[src/rtl/draw_pkg.sv]
// Shared types and screen constants for the rectangle list drawer.
// Contents: run-state enum, ROM descriptor record, default screen limits.
// Included by rect_list_drawer and rect_raster.
package draw_pkg;

  // Run sequencing states of the drawer FSM.
  typedef enum logic [2:0] {
    IDLE,
    FETCH,
    LOAD,
    DRAW,
    NEXT,
    DONE
  } state_t;

  // Default field widths of one ROM descriptor (match the VGA adapter).
  localparam int DEF_X_W      = 8;
  localparam int DEF_Y_W      = 7;
  localparam int DEF_COLOUR_W = 3;

  // Visible screen area; pixels outside it are clipped when clipping is on.
  localparam int DEF_X_MAX = 160;
  localparam int DEF_Y_MAX = 120;

  // Layout of one rectangle record as stored in the descriptor ROM.
  typedef struct packed {
    logic [DEF_X_W-1:0]      x;
    logic [DEF_Y_W-1:0]      y;
    logic [DEF_X_W-1:0]      w;
    logic [DEF_Y_W-1:0]      h;
    logic [DEF_COLOUR_W-1:0] colour;
  } rect_desc_t;

endpackage

[src/rtl/rect_raster.sv]
// Purpose: rasterises one latched rectangle, one pixel per DRAW cycle, with optional clipping.
// Latency: pixel for a stepping cycle is registered on plot/x/y/colour one clock later.
// Backpressure: hold freezes the cx/cy counters and suppresses plot for that cycle.
//
// Ports:
//   clock, reset            - clock, async active-high reset
//   load                    - latch rect_* descriptor and clear counters (FSM in LOAD)
//   draw                    - FSM is in DRAW; one pixel per cycle unless hold
//   hold                    - stall request
//   erase                   - force colour 0 for the whole run
//   rect_x/y/w/h/colour     - descriptor fields from the ROM
//   last_pixel              - combinational, high in the cycle the final pixel is stepped
//   plot, x, y, colour      - registered pixel write port
module rect_raster
  import draw_pkg::*;
#(
  parameter int X_W      = DEF_X_W,
  parameter int Y_W      = DEF_Y_W,
  parameter int COLOUR_W = DEF_COLOUR_W,
  parameter int X_MAX    = DEF_X_MAX,
  parameter int Y_MAX    = DEF_Y_MAX,
  parameter int CLIP     = 1
) (
  input  logic                clock,
  input  logic                reset,
  input  logic                load,
  input  logic                draw,
  input  logic                hold,
  input  logic                erase,
  input  logic [X_W-1:0]      rect_x,
  input  logic [Y_W-1:0]      rect_y,
  input  logic [X_W-1:0]      rect_w,
  input  logic [Y_W-1:0]      rect_h,
  input  logic [COLOUR_W-1:0] rect_colour,
  output logic                last_pixel,
  output logic                plot,
  output logic [X_W-1:0]      x,
  output logic [Y_W-1:0]      y,
  output logic [COLOUR_W-1:0] colour
);

  // One extra bit so a limit equal to 2^W (nothing clipped) is representable.
  localparam logic [X_W:0]   X_LIM   = (X_W+1)'(X_MAX);
  localparam logic [Y_W:0]   Y_LIM   = (Y_W+1)'(Y_MAX);
  localparam logic [X_W-1:0] X_ONE   = X_W'(1);
  localparam logic [Y_W-1:0] Y_ONE   = Y_W'(1);
  localparam bit             CLIP_EN = (CLIP != 0);

  logic [X_W-1:0]      rx, rw, cx, px;
  logic [Y_W-1:0]      ry, rh, cy, py;
  logic [COLOUR_W-1:0] rcol;
  logic                step;
  logic                clipped;
  logic                row_end;

  assign step    = draw && !hold;
  // Coordinates wrap at the field width; the carry is intentionally dropped.
  assign px      = rx + cx;
  assign py      = ry + cy;
  assign clipped = CLIP_EN && (({1'b0, px} >= X_LIM) || ({1'b0, py} >= Y_LIM));
  assign row_end = (cx == rw - X_ONE);
  assign last_pixel = step && row_end && (cy == rh - Y_ONE);

  always_ff @(posedge clock or posedge reset) begin
    if (reset) begin
      rx     <= '0;
      ry     <= '0;
      rw     <= '0;
      rh     <= '0;
      rcol   <= '0;
      cx     <= '0;
      cy     <= '0;
      plot   <= 1'b0;
      x      <= '0;
      y      <= '0;
      colour <= '0;
    end else begin
      plot <= 1'b0;
      if (load) begin
        rx   <= rect_x;
        ry   <= rect_y;
        rw   <= rect_w;
        rh   <= rect_h;
        rcol <= rect_colour;
        cx   <= '0;
        cy   <= '0;
      end else if (step) begin
        // A clipped pixel still spends its cycle, it just does not strobe.
        plot   <= !clipped;
        x      <= px;
        y      <= py;
        colour <= erase ? '0 : rcol;
        if (row_end) begin
          cx <= '0;
          cy <= cy + Y_ONE;
        end else begin
          cx <= cx + X_ONE;
        end
      end
    end
  end

endmodule

[src/rtl/rect_list_drawer.sv]
// Purpose: walks NUM_RECTS ROM descriptors and rasterises each onto the VGA plot port.
// Latency: start at t -> FETCH t+1, LOAD t+2, first DRAW t+3, first plot t+4; 3+w*h cycles per rect.
// Backpressure: hold stalls pixel stepping in DRAW only; start is ignored unless IDLE.
//
// Ports:
//   clock, reset          - clock, async active-high reset
//   start, erase          - run request (IDLE only) and erase mode sampled with it
//   hold                  - stall rasterisation
//   rect_idx              - ROM read address, valid from FETCH; ROM data expected in LOAD
//   rect_x/y/w/h/colour   - descriptor read back from the synchronous ROM
//   plot, x, y, colour    - registered pixel write port
//   busy, done            - busy FETCH..NEXT, done one-cycle pulse after the final NEXT
module rect_list_drawer
  import draw_pkg::*;
#(
  parameter int NUM_RECTS = 11,
  parameter int X_W       = DEF_X_W,
  parameter int Y_W       = DEF_Y_W,
  parameter int COLOUR_W  = DEF_COLOUR_W,
  parameter int X_MAX     = DEF_X_MAX,
  parameter int Y_MAX     = DEF_Y_MAX,
  parameter int CLIP      = 1,
  localparam int IDX_W    = (NUM_RECTS > 1) ? $clog2(NUM_RECTS) : 1
) (
  input  logic                clock,
  input  logic                reset,
  input  logic                start,
  input  logic                erase,
  input  logic                hold,
  output logic [IDX_W-1:0]    rect_idx,
  input  logic [X_W-1:0]      rect_x,
  input  logic [Y_W-1:0]      rect_y,
  input  logic [X_W-1:0]      rect_w,
  input  logic [Y_W-1:0]      rect_h,
  input  logic [COLOUR_W-1:0] rect_colour,
  output logic                plot,
  output logic [X_W-1:0]      x,
  output logic [Y_W-1:0]      y,
  output logic [COLOUR_W-1:0] colour,
  output logic                busy,
  output logic                done
);

  localparam logic [IDX_W-1:0] LAST_IDX = IDX_W'(NUM_RECTS - 1);
  localparam logic [IDX_W-1:0] IDX_ONE  = IDX_W'(1);

  state_t state;
  logic   erase_q;
  logic   last_pixel;

  always_ff @(posedge clock or posedge reset) begin
    if (reset) begin
      state    <= IDLE;
      rect_idx <= '0;
      erase_q  <= 1'b0;
      busy     <= 1'b0;
      done     <= 1'b0;
    end else begin
      done <= 1'b0;
      case (state)
        IDLE: begin
          if (start) begin
            state    <= FETCH;
            erase_q  <= erase;
            rect_idx <= '0;
            busy     <= 1'b1;
          end
        end
        FETCH: state <= LOAD;
        // ROM output is valid this cycle; an empty rectangle goes straight to NEXT.
        LOAD: begin
          if ((rect_w == '0) || (rect_h == '0)) state <= NEXT;
          else                                  state <= DRAW;
        end
        DRAW: begin
          if (last_pixel) state <= NEXT;
        end
        NEXT: begin
          if (rect_idx == LAST_IDX) begin
            state <= DONE;
            busy  <= 1'b0;
            done  <= 1'b1;
          end else begin
            rect_idx <= rect_idx + IDX_ONE;
            state    <= FETCH;
          end
        end
        // start is not looked at here, so a request in the done cycle is dropped.
        DONE: begin
          state    <= IDLE;
          rect_idx <= '0;
        end
        default: state <= IDLE;
      endcase
    end
  end

  rect_raster #(
    .X_W      (X_W),
    .Y_W      (Y_W),
    .COLOUR_W (COLOUR_W),
    .X_MAX    (X_MAX),
    .Y_MAX    (Y_MAX),
    .CLIP     (CLIP)
  ) u_raster (
    .clock       (clock),
    .reset       (reset),
    .load        (state == LOAD),
    .draw        (state == DRAW),
    .hold        (hold),
    .erase       (erase_q),
    .rect_x      (rect_x),
    .rect_y      (rect_y),
    .rect_w      (rect_w),
    .rect_h      (rect_h),
    .rect_colour (rect_colour),
    .last_pixel  (last_pixel),
    .plot        (plot),
    .x           (x),
    .y           (y),
    .colour      (colour)
  );

endmodule

[config.mk]
export PLATFORM = ihp-sg13g2
export DESIGN_NAME = rect_list_drawer
export DESIGN_NICKNAME = d
export VERILOG_FILES = /design/src/rtl/draw_pkg.sv /design/src/rtl/rect_raster.sv /design/src/rtl/rect_list_drawer.sv
export SDC_FILE = /design/constraint.sdc
export NUM_CORES = 1
export LEC_CHECK = 0
export BUFFER_PORTS_ARGS = -buffer_cell sg13g2_buf_2
export CAP_MARGIN = 20
export CELL_PAD_IN_SITES_DETAIL_PLACEMENT = 0
export CELL_PAD_IN_SITES_GLOBAL_PLACEMENT = 1
export CORE_ASPECT_RATIO = 0.8
export CORE_UTILIZATION = 45
export CTS_CLUSTER_DIAMETER = 150
export CTS_CLUSTER_SIZE = 5
export DETAILED_ROUTE_END_ITERATION = 8
export GPL_ROUTABILITY_DRIVEN = 0
export HOLD_SLACK_MARGIN = 0.15
export PLACE_DENSITY = 0.75
export SYNTH_ARGS = -nofsm -noshare
export SYNTH_HDL_FRONTEND = slang
export SYNTH_SLANG_ARGS = --single-unit
export TNS_END_PERCENT = 50
[constraint.sdc]
create_clock -name clock -period 1.7 [get_ports clock]
set_input_delay 0 -clock clock [delete_from_list [all_inputs] [get_ports clock]]
set_output_delay 0 -clock clock [all_outputs]
set_load 0.02 [all_outputs]
==> impl_results.md, run 1 <==
* Area contributors post-synth: dfrbpq_1 48%, mux2_1 8.5%, xnor2_1 5.7%, o21ai_1 4.8%, nand2_1 4.1%
* Max-fanout violation count at 1
* Fin crit period at 1.48 ns
* Die width at 183 um
* Clk slew on worst S/H paths at 0.03 ns
* CP max-delay cell: dfrbpq_1
* Die Area at 28,200 um2
* Sequential element share of the synthesized area at 0.476
* Row count at 31
* Layout Skew at 0.0309 ns
* Synth-to-Final Area Change at 23.5%
* Worst Path Arrival at 1.67 ns
* Worst Hold Class: in -> reg
* TritonCTS Buffers at 17
* # fillers at 930
* 1st-pass router iterations at 5
* Status: complete, but fails checks
* Top cell by count, worst path: buf_1
* Largest net degree at the start of global routing at 17
* Nets at 626
* Crit-path cells: buf_1 -> a22oi_1 -> or2_1 -> a221oi_1 -> buf_1 -> o21ai_1 -> and3_1 -> or3_1 -> nand3_1
* Mapped Cells at 460
* Worst setup SP type: flop
* Initial core utilization at 0.458
* Vias in the first global route at 3,688
* Detailed Route Iter0 Violations at 137
* Yosys reg bits at 77
* Drt wl/cell at 24.5 um
* Slew Limit Fails at 0
* Core area at 17,300 um2
* Root Driver: buf_8
* Vias at 3,543
* CTS tree: done
* Final setup violation count at 0
* Fraction of layout cells with a size suffix above 1 at 0.153
* # Taps at 0
* Metal2 Resource Use GR at 0.169
* VDD IR-drop max at 23.4 mV
* CTS Buffer Depth at 2
* Rel. slew slack at 0.888
* Pwr dens at 810 nW/um2
* Worst Path Required at 1.89 ns
* Port Buf Inserts at 62
* Gr ovfl total at 0
* Netlist cell types at 33
* Final instance count without filler cells at 589
* Placed Instances at 531
* CP endpoint kind: flop
* Final HPWL DP at 10,900 um
* Ports at 63
* Setup Fix Bufs, Post-CTS at 0
* Total GRT Usage at 0.0723
* Area of the multi-input gates at 3670 um2
* Metal3 usage at 0.124
* Grt Metal4 use at 0.000640
* Die height at 154 um
* Antenna violations before repair at 0
* Tcrit/Tclk final at 0.868
* DR vias/cell at 6.02
* Detail Route Antenna Nets at 0
* Yosys Warn Count at 1
* Syn Nets at 498
* Busiest grt layer: Metal2
* Total negative setup slack at 0 ns
* Number of remaining DRC errors at 0
* Synthesized area at 7930 um2
* Placed inst area at 8410 um2
* Slew @ Worst Pin at 0.281 ns
* Post-synth top area share at 0.476
* Maximum clock rate at 678 MHz
* H-tree Lvls at 4
* Ant diodes at 0
* Post-CTS sizing at 0
* Crit-path max FO at 8
* Setup CP Type: reg -> reg
* Yosys top cell by area: dfrbpq_1
* CTS Sinks at 77
* Leak Pwr at 542 nW
* Register area at 3770 um2
* Total power at 7.94 mW
* Final instance area at 9800 um2
* Skew-Pair Late Insertion Delay at 0.31 ns
* Reg2Reg Setup Slack at 0.22 ns
* Final Core Density at 0.565
* Failing checks: max-fanout violations
* Largest stage delay on the critical path at 0.26 ns
* Final Hold Vio Count at 0
* Syn_area_per_cell at 17.2 um2
* Max Cap Violations at 0
* Final WL at 14,400 um
* RSZ-0062 raised after global routing: false
* First-pass GRT wire length at 23,200 um
==> power breakdown <==
part,switching (mW),total [mW],internal (mW)
registers,0.426,3.83,3.41
logic,1.01,2.10,1.09
clock network,0.589,2.00,1.41
total,2.03,7.94,5.91
==> through the flow <==
stage | setup slack (ns) | hold WS, ns
after global placement | 0.268 | 0.165
after CTS | 0.216 | 0.220
after floorplan | 0.154 | 0.0956
final | 0.224 | 0.234
after detailed placement | 0.217 | 0.169
after global routing | 0.0596 | 0.170
==> logic make-up after synthesis <==
| logic type | Yosys count | synth area share |
|---|---|---|
| AND/OR/NAND/NOR | 170 | 0.193 |
| AO/OA/AOI/OAI | 82 | 0.106 |
| buffers and inverters | 51 | 0.0609 |
| flip-flops | 77 | 0.476 |
| multiplexers | 38 | 0.0872 |
| XOR/XNOR | 42 | 0.0769 |
==> path summary, 6_finish.rpt <==
path / to / start / depth (start not counted)
max in group asynchronous: u_raster.x[3]$_DFFE_PP0P_ / reset / 5
setup reg to reg: u_raster.x[7]$_DFFE_PP0P_ / u_raster.cx[1]$_DFFE_PP0P_ / 9
min in group asynchronous: u_raster.cy[1]$_DFFE_PP0P_ / reset / 3
hold / removal: u_raster.ry[4]$_DFFE_PP0P_ / rect_y[4] / 4
hold reg to reg: u_raster.colour[2]$_DFFE_PP0P_ / u_raster.colour[2]$_DFFE_PP0P_ / 2
setup / recovery: u_raster.x[7]$_DFFE_PP0P_ / u_raster.cx[1]$_DFFE_PP0P_ / 9
==> worst max-delay path: cells and delay by family, from the launching register on <==
kind	cells	cell delay [ns]
AND/OR/NAND/NOR	4	0.46
AO/OA/AOI/OAI	3	0.32
buffers and inverters	2	0.34
flip-flops	1	0.26
==> cells in the final DEF (no fill, tap or decap), types with 8 or more instances in the layout <==
master,instances
dfrbpq_1,77
buf_2,62
nand2_1,45
o21ai_1,42
buf_1,41
dlygate4sd3_1,38
mux2_1,37
xnor2_1,31
nor2_1,30
inv_1,22
buf_16,16
a21oi_1,15
nand2b_1,14
and2_1,11
xor2_1,11
nor3_1,10
nand3_1,10
a22oi_1,9
a221oi_1,8
nor4_1,8
==> metal layers <==
layer,wire length (um),share of wire
Metal2,7300,0.51
Metal3,6970,0.48
Metal4,146,0.010
Metal5,0,0
==> state kept, by name (all words and copies together) (netlist names) <==
signal and flops:
busy 1, u_raster.y 7, erase_q 1, u_raster.ry 7
state 3, u_raster.colour 3, u_raster.x 8, u_raster.rh 7
u_raster.cy 7, u_raster.plot 1, u_raster.rcol 3, rect_idx 4
u_raster.rw 8, done 1, u_raster.cx 8, u_raster.rx 8
==> Yosys cell counts, drive strengths merged <==
cell type  count
o21ai         42
inv           19
a21oi         19
nand3b         4
nor4           9
nor3          12
or3            5
and3           7
nand2         45
mux2          38
or2            6
nor2b         10
a221oi         8
and2          11
xnor2         31
nand2b        14
dfrbpq        77
xor2          11
nand3         10
a21o           4
nor2          30
buf           32
or4            1
nand4          6
a22oi          9
==> area by class of cell <==
cell class,instances,share of cell area
multi-input combinational,332,0.375
inverter,19,0.0106
clock inverter,3,0.00167
sequential,77,0.385
clock buffer,17,0.0765
timing repair buffer,141,0.151
==> repair_timing <==
action,4_1_cts,5_1_grt
hold buffers,38,0
endpoints found under the setup margin,0,0
hold endpoints to repair,49,0
No activity file was read; power rests on OpenSTA's default activity.
==> inputs of run 2 (changes only) <==
SYNTH_HIERARCHICAL = 1   (was default)
==> impl_results.md, run 2 <==
* Status: complete, but fails checks
* Failing checks: max-fanout violations
* Worst setup margin at 0.108 ns (-0.116 ns)
* Fin crit period at 1.59 ns (+0.116 ns)
* Final WL at 14,800 um (+3.0%)
* Initial core utilization at 0.461 (+0.00339)
* Largest net degree at the start of global routing at 17 (unchanged)
* Antenna violations before repair at 0 (unchanged)
* Yosys top cell by area: dfrbpq_1
* CTS Sinks at 77 (unchanged)
* Most frequent cells in the layout: 77 x dfrbpq_1, 64 x buf_2, 51 x buf_1, 47 x nand2_1, 47 x o21ai_1
* Root Driver: buf_8
* Total GRT Usage at 0.0742 (+0.00194)
* Setup CP Type: reg -> reg
* CP startpoint: u_raster/rw[1]$_DFFE_PP0P_
* Leak Pwr at 536 nW (-1.1%)
* Nets at 663 (+5.9%)
* Skew-Pair Late Insertion Delay at 0.30 ns (about the same)
* Mapped Cells at 489 (+6.3%)
* Ys flop type: dfrbpq_1
* Gr ovfl total at 0 (unchanged)
* Worst Path Required at 1.86 ns (-0.03 ns)
* Min-delay src: rect_w[2]
* Crit-path max FO at 8 (unchanged)
* CP max-delay cell: dfrbpq_1
* Syn_area_per_cell at 16.4 um2 (-4.6%)
* Core area at 17,400 um2 (+0.65%)
* Final Hold Vio Count at 0 (unchanged)
* TritonCTS Buffers at 17 (unchanged)
* Pwr dens at 841 nW/um2 (+3.8%)
* Setup Fix Bufs, Post-CTS at 0 (unchanged)
* Layout Skew at 0.00932 ns (-0.0216 ns)
* Syn Nets at 527 (+5.8%)
* DR vias/cell at 6.13 (+1.8%)
* VDD IR-drop max at 10.6 mV (-55%)
* Drt wl/cell at 23.7 um (-3.1%)
* Slew Limit Fails at 0 (unchanged)
* CP endpoint kind: flop
* Worst setup SP type: flop
* Commonest non-fill, non-tap cell in the layout: dfrbpq_1
* Synthesized area at 8040 um2 (+1.4%)
* Die height at 155 um (+0.54%)
* Vias at 3,835 (+8.2%)
* Port Buf Inserts at 62 (unchanged)
* First-pass GRT wire length at 24,500 um (+5.3%)
* Vias in the first global route at 4,074 (+10%)
* Detail Route Antenna Nets at 0 (unchanged)
* Ports at 63 (unchanged)
* Placed Instances at 568 (+7.0%)
* Worst hold stages at 4 (unchanged)
* FF-to-FF Start: u_raster/rw[1]$_DFFE_PP0P_
* CP Buf/Inv Count at 2 (unchanged)
* Worst Hold Class: in -> reg
* Final Core Density at 0.579 (+0.0135)
* Final setup violation count at 0 (unchanged)
* Rel. slew slack at 0.845 (-0.0429)
* Yosys reg bits at 77 (unchanged)
* Die width at 184 um (+0.56%)
* CP delay by family, top: simple AND/OR/NAND/NOR gates
* Row count at 31 (unchanged)
* Yosys Warn Count at 4 (+3)
* CTS Buffer Depth at 2 (unchanged)
* List of most frequent post-synthesis cells: 77 x dfrbpq_1, 47 x nand2_1, 47 x o21ai_1
* R2R depth at 9 (unchanged)
* Clk slew on worst S/H paths at 0.03 ns (about the same)
* 1st-pass router iterations at 4 (-1)
* Tcrit/Tclk final at 0.937 (+0.0684)
* Final HPWL DP at 11,300 um (+4.4%)
* Fraction of layout cells with a size suffix above 1 at 0.144 (-0.00903)
* CTS tree: done
* Top cell by count, worst path: buf_1
* Maximum clock rate at 628 MHz (-7.3%)
* H-tree Lvls at 4 (unchanged)
* Netlist cell types at 32 (-3.0%)
* Worst path depth at 9 (unchanged)
* Most common cell in the netlist: dfrbpq_1
* RSZ-0062 raised after global routing: true
* Post-synth top area share at 0.469 (-0.00655)
* Worst slack, placed at 0.124 ns (-0.0928 ns)
* Ant diodes at 0 (unchanged)
* Worst Path Arrival at 1.75 ns (+0.08 ns)
* Die Area at 28,500 um2 (+1.1%)
* Largest stage delay on the critical path at 0.21 ns (-0.05 ns)
* Max-fanout violation count at 1 (unchanged)
* Slew @ Worst Pin at 0.388 ns (+0.107 ns)
* Synth-to-Final Area Change at 25.6%
* Sequential element share of the synthesized area at 0.469 (-0.00655)
* Area contributors post-synth: dfrbpq_1 47%, mux2_1 9.3%, o21ai_1 5.3%, nand2_1 4.2%, xnor2_1 4.2%
* Final instance count without filler cells at 626 (+6.3%)
* Crit-path cells: nor2_2 -> nand3b_1 -> nor3_2 -> mux2_1 -> nand4_1 -> buf_1 -> buf_1 -> or3_1 -> a21oi_1
* Max Cap Violations at 0 (unchanged)
* Detailed Route Iter0 Violations at 225 (+64%)
* Number of remaining DRC errors at 0 (unchanged)
* # Taps at 0 (unchanged)
## run 2: cell types whose count changed after synthesis, moves of 5 or more
cell,delta
xnor2_1,-8
nand3_1,+12
buf_1,+9
nor2_1,+5
o21ai_1,+5
buf_8,-7
a21o_1,+5
nand2b_1,-7
and3_1,-7
nor3_1,+8
## run 2: worst paths after layout
check	end	slack [ns]
worst max-delay path	u_raster/cy[3]$_DFFE_PP0P_	0.11
worst min-delay path	u_raster/rw[2]$_DFFE_PP0P_	0.25
worst max register to register	u_raster/cy[3]$_DFFE_PP0P_	0.11
worst min register to register	state[1]$_DFFE_PP0P_	0.27
max in group asynchronous	u_raster/ry[0]$_DFFE_PP0P_	0.72
min in group asynchronous	done$_DFF_PP0_	0.33
## run 2: area by class of cell
type | count | area [um2]
fill | 900 | 7340
multi-input combinational | 359 | 3890
sequential | 77 | 3770
timing repair buffer | 153 | 1570
clock buffer | 17 | 749
inverter | 17 | 92.5
clock inverter | 3 | 16.3
## run 2: power by group
group	internal [mW]	switching, mW
clock	1.41	0.590
sequential	3.46	0.434
combinational	1.29	1.31
total	6.16	2.33
## run 2: per-layer routing
| layer | up-vias | track usage | routed length, um |
|---|---|---|---|
| Metal5 | - | 0 | 0 |
| Metal4 | 0 | 0 | 382 |
| Metal3 | 71 | 0.128 | 7190 |
| Metal2 | 1728 | 0.173 | 7270 |
| Metal1 | 2036 | - | - |
## run 2: tightest hold or removal path: stages
cell and delay (ns):
dlygate4sd3_1 0.36, buf_2 0.08, nand2_1 0.04, o21ai_1 0.04
## run 2: cells by family (layout without fill, tap and decap cells)
family,after synthesis,after routing,synth area share
AO/OA/AOI/OAI,94,94,0.119
buffers and inverters,53,190,0.0472
flip-flops,77,77,0.469
AND/OR/NAND/NOR,191,191,0.213
XOR/XNOR,33,33,0.0596
multiplexers,41,41,0.0925
## run 2: what timing repair did
item,4_1_cts,5_1_grt
resized for setup,0,1
hold endpoints to repair,52,0
setup endpoints to repair,0,7
hold buffers,38,0
## run 2: through the flow
stage	hold slack (ns)	cell area, um2	total power [mW]	setup TNS, ns
final	0.253	10100	8.49	0
after global routing	0.219	10100	9.01	-0.138
after CTS	0.228	10100	8.56	0
after detailed placement	0.173	8700	6.45	0
after global placement	0.166	8700	6.38	0
after floorplan	0.0994	8040	5.77	0
==> inputs of run 3 (changes only) <==
==> constraint.sdc (replaced) <==
create_clock -name clock -period 1.7 [get_ports clock]
set_input_delay 0.51 -clock clock [delete_from_list [all_inputs] [get_ports clock]]
set_output_delay 0.51 -clock clock [all_outputs]
set_load 0.02 [all_outputs]
==> impl_results.md, run 3 (synthesis gave the netlist of run 2 again) <==
* Detail Route Antenna Nets at 0 (unchanged)
* Pwr dens at 884 nW/um2 (+5.1%)
* Leak Pwr at 550 nW (+2.7%)
* Drt wl/cell at 24.0 um (+1.3%)
* Ant diodes at 0 (unchanged)
* Largest net degree at the start of global routing at 17 (unchanged)
* Max Cap Violations at 0 (unchanged)
* DR vias/cell at 6.12 (-0.13%)
* Maximum clock rate at 629 MHz (+0.13%)
* Final setup violation count at 0 (unchanged)
* # fillers at 990 (+10%)
* Vias at 3,622 (-5.6%)
* Ports at 63 (unchanged)
* Detailed Route Iter0 Violations at 177 (-21%)
* CTS Sinks at 77 (unchanged)
* Slew Limit Fails at 0 (unchanged)
* Internal Power at 6.10 mW (-0.95%)
* Slew @ Worst Pin at 0.275 ns (-0.113 ns)
* Final instance count without filler cells at 592 (-5.4%)
* Antenna violations before repair at 0 (unchanged)
* CP max-delay cell: dfrbpq_1
* Die width at 184 um (unchanged)
* Die height at 155 um (unchanged)
* Clk slew on worst S/H paths at 0.03 ns (about the same)
* Row count at 31 (unchanged)
* Cts hold-fix bufs at 0 (-100%)
* Fraction of layout cells with a size suffix above 1 at 0.162 (+0.0184)
* Max Used Layer: Metal4
* Sw Ratio at 0.275 (+0.000670)
* Total power at 8.42 mW (-0.86%)
* Final HPWL DP at 11,300 um (+0.13%)
* CTS Buffer Depth at 2 (unchanged)
* Worst Path Arrival at 1.76 ns (about the same)
* # Taps at 0 (unchanged)
* Metal2 WL at 7030 um (-3.4%)
* CP delay by family, top: simple AND/OR/NAND/NOR gates
* Skew-Pair Late Insertion Delay at 0.29 ns (about the same)
* Core area at 17,400 um2 (unchanged)
* Final Hold Vio Count at 0 (unchanged)
* Clk pwr share at 0.237 (about the same)
* CP endpoint kind: flop
* Setup Fix Bufs, Post-CTS at 0 (unchanged)
* Seq pwr share at 0.460 (+0.002)
* CP Buf/Inv Count at 2 (unchanged)
* Port Buf Inserts at 62 (unchanged)
* Post-CTS sizing at 0 (unchanged)
* First-pass GRT wire length at 23,000 um (-5.9%)
* Final WL at 14,200 um (-4.2%)
* Vias in the first global route at 3,749 (-8.0%)
* WL Metal3 at 7020 um (-2.4%)
* Setup CP Type: reg -> reg
* Failing checks: max-fanout violations
* VDD IR-drop max at 24.2 mV (+130%)
* CTS tree: done
* Tcrit/Tclk final at 0.935 (-0.00125)
* Fin crit period at 1.59 ns (-0.00213 ns)
* Root Driver: buf_8
* Commonest non-fill, non-tap cell in the layout: dfrbpq_1
* Worst Hold Class: reg -> reg
* Gr ovfl total at 0 (unchanged)
* Initial core utilization at 0.461 (unchanged)
* Routed wl Metal4 at 176 um (-54%)
* Max-fanout violation count at 1 (unchanged)
* TritonCTS Buffers at 17 (unchanged)
* Layout Skew at 0.00506 ns (-0.00426 ns)
* RSZ-0062 raised after global routing: true
* Status: complete, but fails checks
* Worst setup SP type: flop
* Crit-path cells: nor2_2 -> nand3b_1 -> nor3_2 -> mux2_1 -> nand4_1 -> buf_2 -> buf_2 -> nor3_2 -> mux2_1
* NetSw at 2.32 mW (-0.62%)
* Most frequent cells in the layout: 77 x dfrbpq_1, 68 x buf_2, 50 x buf_1, 47 x nand2_1, 47 x o21ai_1
* Comb power frac at 0.303 (-0.003)
* H-tree Lvls at 4 (unchanged)
* Placed Instances at 572 (+0.70%)
* Number of remaining DRC errors at 0 (unchanged)
* Total GRT Usage at 0.0697 (-0.00447)
* 1st-pass router iterations at 4 (unchanged)
* Rel. slew slack at 0.890 (+0.0450)
* Crit-path max FO at 8 (unchanged)
* Synth-to-Final Area Change at 18.5%
* Largest stage delay on the critical path at 0.21 ns (about the same)
* Worst Path Required at 1.87 ns (about the same)
* Nets at 629 (-5.1%)
* Die Area at 28,500 um2 (unchanged)
-- run 3: cell count changes in the layout (fill, tap and decap cells not counted), sizes merged --
| cell | change |
|---|---|
| dlygate4sd3 | -38 |
| buf | +4 |
-- run 3: final timing paths --
kind                                             from                         end  slack [ns]  cells after the start
setup reg to reg           u_raster/rw[1]$_DFFE_PP0P_  u_raster/cy[6]$_DFFE_PP0P_        0.11                      9
min in group asynchronous                       reset            busy$_DFFE_PP0P_        0.47                      2
hold / removal                   state[2]$_DFFE_PP0P_        state[1]$_DFFE_PP0P_        0.27                      1
hold reg to reg                  state[2]$_DFFE_PP0P_        state[1]$_DFFE_PP0P_        0.27                      1
setup / recovery           u_raster/rw[1]$_DFFE_PP0P_  u_raster/cy[6]$_DFFE_PP0P_        0.11                      9
max in group asynchronous                       reset   u_raster/x[5]$_DFFE_PP0P_        0.77                      4
-- run 3: per-layer routing --
| layer | vias up | track usage |
|---|---|---|
| Metal1 | 1960 | - |
| Metal2 | 1618 | 0.157 |
| Metal3 | 44 | 0.125 |
| Metal4 | 0 | 0 |
| Metal5 | - | 0 |
-- run 3: power by group through the flow --
stage | Combinational, mW | Sequential (mW) | Clock [mW]
after floorplan | 1.93 | 3.83 | 0
after global placement | 2.48 | 3.89 | 0
after detailed placement | 2.55 | 3.91 | 0
after CTS | 2.57 | 3.89 | 2.03
after global routing | 2.86 | 3.96 | 2.11
final | 2.55 | 3.87 | 2.00
-- run 3: layout make-up --
cell class	instances	area (um2)	area share
clock buffers	17	749	0.0787
flip-flops and latches	77	3770	0.396
repair buffers	119	994	0.104
multi-input cells	359	3900	0.409
inverters	17	94.3	0.00990
clock inverters	3	16.3	0.00171
-- run 3: through the flow --
| step | TNS, ns | utilization | hold WS [ns] | setup WS, ns | cell area (um2) |
|---|---|---|---|---|---|
| final | 0 | 0.546 | 0.268 | 0.110 | 9530 |
| after global routing | -0.00826 | 0.546 | 0.283 | -0.00826 | 9530 |
| after CTS | 0 | 0.546 | 0.269 | 0.0865 | 9510 |
| after detailed placement | 0 | 0.502 | 0.261 | 0.115 | 8750 |
| after global placement | 0 | 0.502 | 0.257 | 0.152 | 8750 |
| after floorplan | 0 | - | 0.247 | 0.199 | 8040 |
